<file path="config.mk">
export PLATFORM = ihp-sg13g2
export DESIGN_NAME = spi_slave_ctrl
export DESIGN_NICKNAME = d
export VERILOG_FILES = /design/src/rtl/spi_slave_ctrl.sv
export SDC_FILE = /design/constraint.sdc
export NUM_CORES = 1
export LEC_CHECK = 0
export BUFFER_PORTS_ARGS = -buffer_cell sg13g2_buf_1
export CAP_MARGIN = 20
export CORE_MARGIN = 20
export CORE_UTILIZATION = 59
export CTS_BUF_LIST = sg13g2_buf_2
export DETAILED_ROUTE_END_ITERATION = 12
export PLACE_DENSITY = 0.9
export SLEW_MARGIN = 20
export SYNTH_ARGS = -nofsm -noshare
export SYNTH_HDL_FRONTEND = slang
export SYNTH_SLANG_ARGS = --single-unit
</file>
<file path="constraint.sdc">
create_clock -name clk -period 1.3 [get_ports clk]
set_clock_uncertainty 0.2 [all_clocks]
set_input_delay 0.26 -clock clk [delete_from_list [all_inputs] [get_ports clk]]
set_output_delay 0.26 -clock clk [all_outputs]
set_load 0.02 [all_outputs]
</file>
<file path="src/rtl/spi_slave_ctrl.sv">
// SPI slave front-end: MOSI frames -> {op,payload} word with 1-cycle rx_valid; read-data frames stream RAM tx_data out on MISO.
// rx_valid lands the cycle after the last word bit; no backpressure -- SS_n high aborts any frame and returns to IDLE.
module spi_slave_ctrl #(
  parameter int DATA_W = 8
) (
  input  logic              clk,
  input  logic              rst,
  input  logic              MOSI,
  input  logic              SS_n,
  output logic              MISO,
  output logic [DATA_W+1:0] rx_data,
  output logic              rx_valid,
  input  logic [DATA_W-1:0] tx_data,
  input  logic              tx_valid
);

  localparam int WORD_W = DATA_W + 2;
  localparam int CNT_W  = $clog2(WORD_W);
  localparam int TXC_W  = (DATA_W > 1) ? $clog2(DATA_W) : 1;

  typedef enum logic [2:0] {
    IDLE,
    CHK_CMD,
    WRITE,
    READ_ADD,
    READ_DATA
  } state_t;

  state_t state, state_nxt;

  logic [CNT_W-1:0]  bit_cnt;
  logic [WORD_W-1:0] shreg;
  logic              word_done;
  logic              rd_addr_seen;
  logic              tx_wait;
  logic              tx_shift;
  logic [DATA_W-1:0] tx_sh;
  logic [TXC_W-1:0]  tx_left;
  logic              shifting;
  logic              last_bit;

  assign shifting = (state == WRITE) || (state == READ_ADD) || (state == READ_DATA);
  assign last_bit = shifting && !word_done && (bit_cnt == CNT_W'(WORD_W - 1));

  always_ff @(posedge clk) begin
    if (rst) begin
      state <= IDLE;
    end else begin
      state <= state_nxt;
    end
  end

  always_comb begin
    state_nxt = state;
    if (SS_n) begin
      state_nxt = IDLE;
    end else begin
      case (state)
        IDLE:    state_nxt = CHK_CMD;
        CHK_CMD: begin
          if (!MOSI)             state_nxt = WRITE;
          else if (rd_addr_seen) state_nxt = READ_DATA;
          else                   state_nxt = READ_ADD;
        end
        default: state_nxt = state;
      endcase
    end
  end

  always_ff @(posedge clk) begin
    if (rst) begin
      MISO         <= 1'b0;
      rx_data      <= '0;
      rx_valid     <= 1'b0;
      bit_cnt      <= '0;
      shreg        <= '0;
      word_done    <= 1'b0;
      rd_addr_seen <= 1'b0;
      tx_wait      <= 1'b0;
      tx_shift     <= 1'b0;
      tx_sh        <= '0;
      tx_left      <= '0;
    end else begin
      rx_valid <= 1'b0;
      if (SS_n || !shifting) begin
        // Abort or between frames: drop partial word and any read-out in flight.
        bit_cnt   <= '0;
        shreg     <= '0;
        word_done <= 1'b0;
        tx_wait   <= 1'b0;
        tx_shift  <= 1'b0;
        tx_sh     <= '0;
        tx_left   <= '0;
        MISO      <= 1'b0;
      end else begin
        if (!word_done) begin
          shreg   <= {shreg[WORD_W-2:0], MOSI};
          bit_cnt <= bit_cnt + CNT_W'(1);
          if (last_bit) begin
            rx_data   <= {shreg[WORD_W-2:0], MOSI};
            rx_valid  <= 1'b1;
            word_done <= 1'b1;
            bit_cnt   <= '0;
            if (state == READ_ADD)  rd_addr_seen <= 1'b1;
            if (state == READ_DATA) tx_wait      <= 1'b1;
          end
        end

        // MISO is registered, so the MSB appears the cycle after tx_valid.
        if (tx_wait && tx_valid) begin
          tx_wait  <= 1'b0;
          tx_shift <= 1'b1;
          MISO     <= tx_data[DATA_W-1];
          tx_sh    <= tx_data << 1;
          tx_left  <= TXC_W'(DATA_W - 1);
        end else if (tx_shift) begin
          if (tx_left == '0) begin
            MISO         <= 1'b0;
            tx_shift     <= 1'b0;
            rd_addr_seen <= 1'b0;
          end else begin
            MISO    <= tx_sh[DATA_W-1];
            tx_sh   <= tx_sh << 1;
            tx_left <= tx_left - TXC_W'(1);
          end
        end
      end
    end
  end

endmodule

</file>
# Yosys cells after proc, flatten, opt, wreduce, memory -nomap -nowiden
# Index checks and enable logic that the tools add are counted.
[classes] n_addsub=2 n_eq_ne=6 muxes=24 bitwise_logic=2 n_reduce_logical=19
[ops] operator="2-to-1 mux 8 bit" count=3
[ops] operator="2-to-1 mux 3 bit" count=5
[ops] operator="2-to-1 mux 1 bit" count=14
[ops] operator="equality test 3 x 2 -> 1 bit (second input constant)" count=2
[ops] operator="logical NOT 3 bit" count=2
[ops] operator="case mux 3 bit (2 select lines)" count=1
[ops] operator="AND reduction 3 bit" count=2
[ops] operator="OR reduction 3 bit" count=2
[ops] operator="adder 4 x 1 -> 4 bit (second input constant)" count=1
[ops] operator="equality test 4 bit (second input constant)" count=1
[ops] operator="2-to-1 mux 4 bit" count=1
[ops] operator="nonzero test 2 bit" count=2
[ops] operator="OR reduction 2 bit" count=2
[ops] operator="equality test 3 x 1 -> 1 bit (second input constant)" count=1
[ops] operator="equality test 3 bit (second input constant)" count=1
[ops] operator="logical AND 1 bit" count=3
[ops] operator="logical OR 1 bit" count=3
[ops] operator="subtractor 3 x 1 -> 3 bit (second input constant)" count=1
[ops] operator="logical NOT 1 bit" count=2
[ops] operator="inequality test 2 bit (second input constant)" count=1
[ops] operator="NOT 1 bit" count=2
[ops] operator="AND reduction 2 bit" count=1
[totals] reg_bits=42 in_bits=13

# Longest topological paths before layout
[logic_depth] depth_word=10 depth_mapped=6 ltp_nobuf=4

# Least setup slack after synthesis
# Ideal clock, no wire load.
[synth_timing] kind="register -> register" start="register state[1]" end="register rx_data[0]" setup_ns=0.126 t_arrival_ns=0.783 t_required_ns=0.974 path_slack_ns=0.191 stages_incl_launch_ff=6 n_path_buf=1 cell_sequence="dfrbpq_1 nor2b_1 a22oi_1 buf_2 or3_1 a21oi_1"
[synth_via] elab_chain_len=7
[synth_rtl] element="start: declaration" line="29" rtl="state_t state, state_nxt;"
[synth_rtl] element="start signal: assignment" line="49" rtl="state <= state_nxt;"
[synth_rtl] element="equality test 3 x 2 -> 1 bit" line="42" rtl="assign shifting = (state == WRITE) || (state == READ_ADD) || (state == READ_DATA);"
[synth_rtl] element="logical OR 1 bit" line="42"
[synth_rtl] element="logical OR 1 bit (*)" line="42"
[synth_rtl] element="logical NOT 1 bit" line="85" rtl="if (SS_n || !shifting) begin"
[synth_rtl] element="logical OR 1 bit" line="85"
[synth_rtl] element="NOT 1 bit (no line)"
[synth_rtl] element="AND reduction 3 bit (no line) (*)"
[synth_rtl] element="end signal: assignment" line="100" rtl="rx_data <= {shreg[WORD_W-2:0], MOSI};"
[synth_rtl] element="end: declaration" line="11" rtl="output logic [DATA_W+1:0] rx_data,"
# Mark *: on every way between the ends. The rest lies on a longest branch, timed or not.
# A chain may end at the register's enable or synchronous reset.

# Worst setup path in the final report
[layout_timing] start="register word_done" end="register rx_data[3]"
[layout_via] elab_chain_len=4
[layout_rtl] element="start: declaration" line="33" rtl="logic word_done;"
[layout_rtl] element="start signal: assignment" line="77" rtl="word_done <= 1'b0;"
[layout_rtl] element="start signal: assignment" line="89" rtl="word_done <= 1'b0;"
[layout_rtl] element="start signal: assignment" line="102" rtl="word_done <= 1'b1;"
[layout_rtl] element="logical NOT 1 bit"
[layout_rtl] element="logical AND 1 bit (2 in a row)" line="43" rtl="assign last_bit = shifting && !word_done && (bit_cnt == CNT_W'(WORD_W - 1));"
[layout_rtl] element="AND reduction 3 bit (no line) (*)"
# Marks and branches as above.

==> flow_metrics.env <==
export IMPL_synth_area_leaders="dfrbpq_1, nor2_1, mux2_1"
export IMPL_antenna_found_initial=0
export IMPL_crit_top_cell="or3_1"
export IMPL_dominantRegCellSynth="dfrbpq_1"
export IMPL_cts_buffers=9
export IMPL_fp_row_count=20
export IMPL_ant_nets=0
export IMPL_cap_violations=0
export IMPL_core_mm2=0.00599
export IMPL_critPathArrivalTime_ns=1.15
export IMPL_layout_drive_gt1_share_pct=7.21
export IMPL_grt_pass1_vias=1643
export IMPL_wl_per_cell_um=19.8
export IMPL_hold_viol=0
export IMPL_fin_nets=314
export IMPL_cts_tree="done"
export IMPL_diodes=0
export IMPL_tap_cells=0
export IMPL_peakVddDrop_uv=3750
export IMPL_wl_metal2_um=3620
export IMPL_cp_slowest_cell="dfrbpq_1"
export IMPL_layout_min_cycle_time_ns=1.23
export IMPL_slew_viol_final=0
export IMPL_synthCells=215
export IMPL_portBuffers=24
export IMPL_drt_wl_total_um=6050
export IMPL_synth_cell_area_mm2=0.00373
export IMPL_via_count=1652
export IMPL_dr_pass1_iters=4
export IMPL_syn_avg_cell_area_um2=17.3
export IMPL_clk_pin_slew_ns=0.08
export IMPL_relSlewSlack_pct=91.0
export IMPL_synth_cell_types=27
export IMPL_crit_path_start_kind="flip-flop"
export IMPL_cts_root_buf="buf_2"
export IMPL_yosysMostFrequentCell="dfrbpq_1"
export IMPL_powerDensity_mw_per_mm2=510
export IMPL_crit_required_ns=1.23
export IMPL_dp_hpwl_um=4610
export IMPL_dieArea_mm2=0.0143
export IMPL_finalSetupViolCount=0
export IMPL_cts_buffer_depth=2
export IMPL_crit_chain="nand2b_2 > or3_1 > buf_1 > or3_1 > a21oi_1"
export IMPL_crit_type="reg2reg"
export IMPL_ys_warn_count=1
export IMPL_viasPerCell=5.42
export IMPL_clkLatencyLatePin_ns=0.26
export IMPL_fmax_ghz=0.815
export IMPL_status="finished, final reports clean"
export IMPL_whs_ns=0.0142
export IMPL_syn2layout_area_growth_pct=18.1
export IMPL_initial_core_util_pct=62.2
export IMPL_ys_seq_area_share_pct=55.2
export IMPL_drt_iter0_markers=59
export IMPL_fill_cells=268
export IMPL_grt_pass1_wl_um=9840
export IMPL_post_route_period_util_pct=94.3
export IMPL_crit_buf_inv=1
export IMPL_clock_sinks=42
export IMPL_final_core_util_pct=73.5
export IMPL_die_h_um=119
export IMPL_cp_end_kind="flip-flop"
export IMPL_die_width_um=119
export IMPL_setup_tns_ns=0
export IMPL_gp_congestion=0.453
export IMPL_critPathMaxStageDelay_ns=0.21
export IMPL_gr_total_overflow=0
export IMPL_critPathMaxFanout=6
export IMPL_drv_fanout=0
export IMPL_metal4_length_um=137
export IMPL_tightestPinTransition_ns=0.226
export IMPL_wl_metal3_um=2300
export IMPL_synth_seq_cells=42
export IMPL_cts_htree_levels=3
export IMPL_synth_largest_area_cell="dfrbpq_1"
export IMPL_grt_start_max_net_pins=9
export IMPL_critPathTopFamily="simple AND/OR/NAND/NOR gates"
export IMPL_leakage_nw=119
export IMPL_grt_usage_pct=6.26
export IMPL_remaining_drc_errors=0
export IMPL_rsz0062_at_grt="false"
export IMPL_pin_count=25
export IMPL_yosys_area_top_type_share_pct=55.2
export IMPL_worstHoldPathType="in2reg"
export IMPL_yosys_top_cells_count="dfrbpq_1, nor2_1, a21oi_1"
metal layers:
layer / track usage (%) / up-vias / share of wire [%]
Metal4: 0.102 / 0 / 2.3
Metal2: 18.1 / 724 / 60
Metal5: 0 / - / 0
Metal1: - / 887 / -
Metal3: 8.15 / 41 / 38
state kept, by name, summed over array words and instances (netlist names):
register      cells
tx_wait           1
shreg             9
MISO              1
tx_left           3
tx_shift          1
word_done         1
rx_data          10
rx_valid          1
rd_addr_seen      1
tx_sh             7
state             3
bit_cnt           4
area by class of cell:
class / count / area, um^2 / area share, %
clock buffer: 9 / 81.6 / 1.85
tie: 42 / 305 / 6.92
multi-input combinational: 143 / 1450 / 32.9
inverter: 17 / 92.5 / 2.10
clock inverter: 6 / 32.7 / 0.742
sequential: 42 / 2060 / 46.8
timing repair buffer: 46 / 379 / 8.62
power breakdown:
group / internal [mW] / switching, mW
combinational: 0.0208 / 0.0337
sequential: 1.73 / 0.00248
clock: 0.151 / 0.303
total: 1.91 / 0.340
repair_timing:
| action | CTS | global route |
|---|---|---|
| hold buffers | 3 | 0 |
| hold endpoints to repair | 4 | 0 |
| endpoints found under the setup margin | 0 | 27 |
| setup buffers | 0 | 0 |
| resized for setup | 0 | 6 |
worst reg2reg max path, stage delays in order, from the launching register on:
cell	delay [ns]
dfrbpq_1	0.21
nand2b_2	0.14
or3_1	0.18
buf_1	0.13
or3_1	0.17
a21oi_1	0.07
through the flow:
stage | setup WS, ns | area [um^2] | instances | power, mW
final | 0.0736 | 4400 | 305 | 2.24
after global routing | 0.00263 | 4400 | 305 | 2.30
after CTS | 0.0324 | 4380 | 305 | 2.25
after detailed placement | 0.0489 | 4220 | 287 | 1.82
after global placement | 0.0582 | 4220 | 287 | 1.82
after floorplan | 0.191 | 4020 | 256 | 1.80
cell usage in the layout, fill, tap and decap left out:
master / count
buf_2: 15
or3_1: 12
nor2b_2: 1
dlygate4sd3_1: 3
o21ai_1: 16
a21oi_1: 23
dfrbpq_2: 2
nand2b_2: 2
and2_1: 1
buf_4: 1
nor3_1: 10
xor2_1: 2
nand3_1: 1
nor2b_1: 7
nand4_1: 1
a221oi_1: 1
inv_1: 23
buf_1: 36
nand3b_1: 2
mux2_1: 14
a21oi_2: 1
nor2_1: 38
dfrbpq_1: 40
a22oi_1: 2
nand2_1: 4
nand2b_1: 3
tiehi: 42
a21o_1: 1
or4_1: 1
final timing paths:
| kind | from | end | slack [ns] | cells after the start |
|---|---|---|---|---|
| worst max-delay path | word_done | rx_data[3] | 0.07 | 5 |
| worst min register to register | rx_data[4] | rx_data[4] | 0.11 | 2 |
| worst min-delay path | tx_valid | tx_wait | 0.01 | 3 |
| worst max register to register | word_done | rx_data[3] | 0.07 | 5 |
kinds of logic after synthesis:
kind of cell              Yosys count  share of synthesized area (%)
DFF                                42                           55.2
and+or+nand+nor                    83                           19.9
muxes                              14                           6.82
buffers and inverters              29                           5.94
xor gates and xnor gates            2                          0.779
other                               1                          0.195
AOI/OAI and AO/OA                  44                           11.2
No activity file was read; power rests on OpenSTA's default activity.
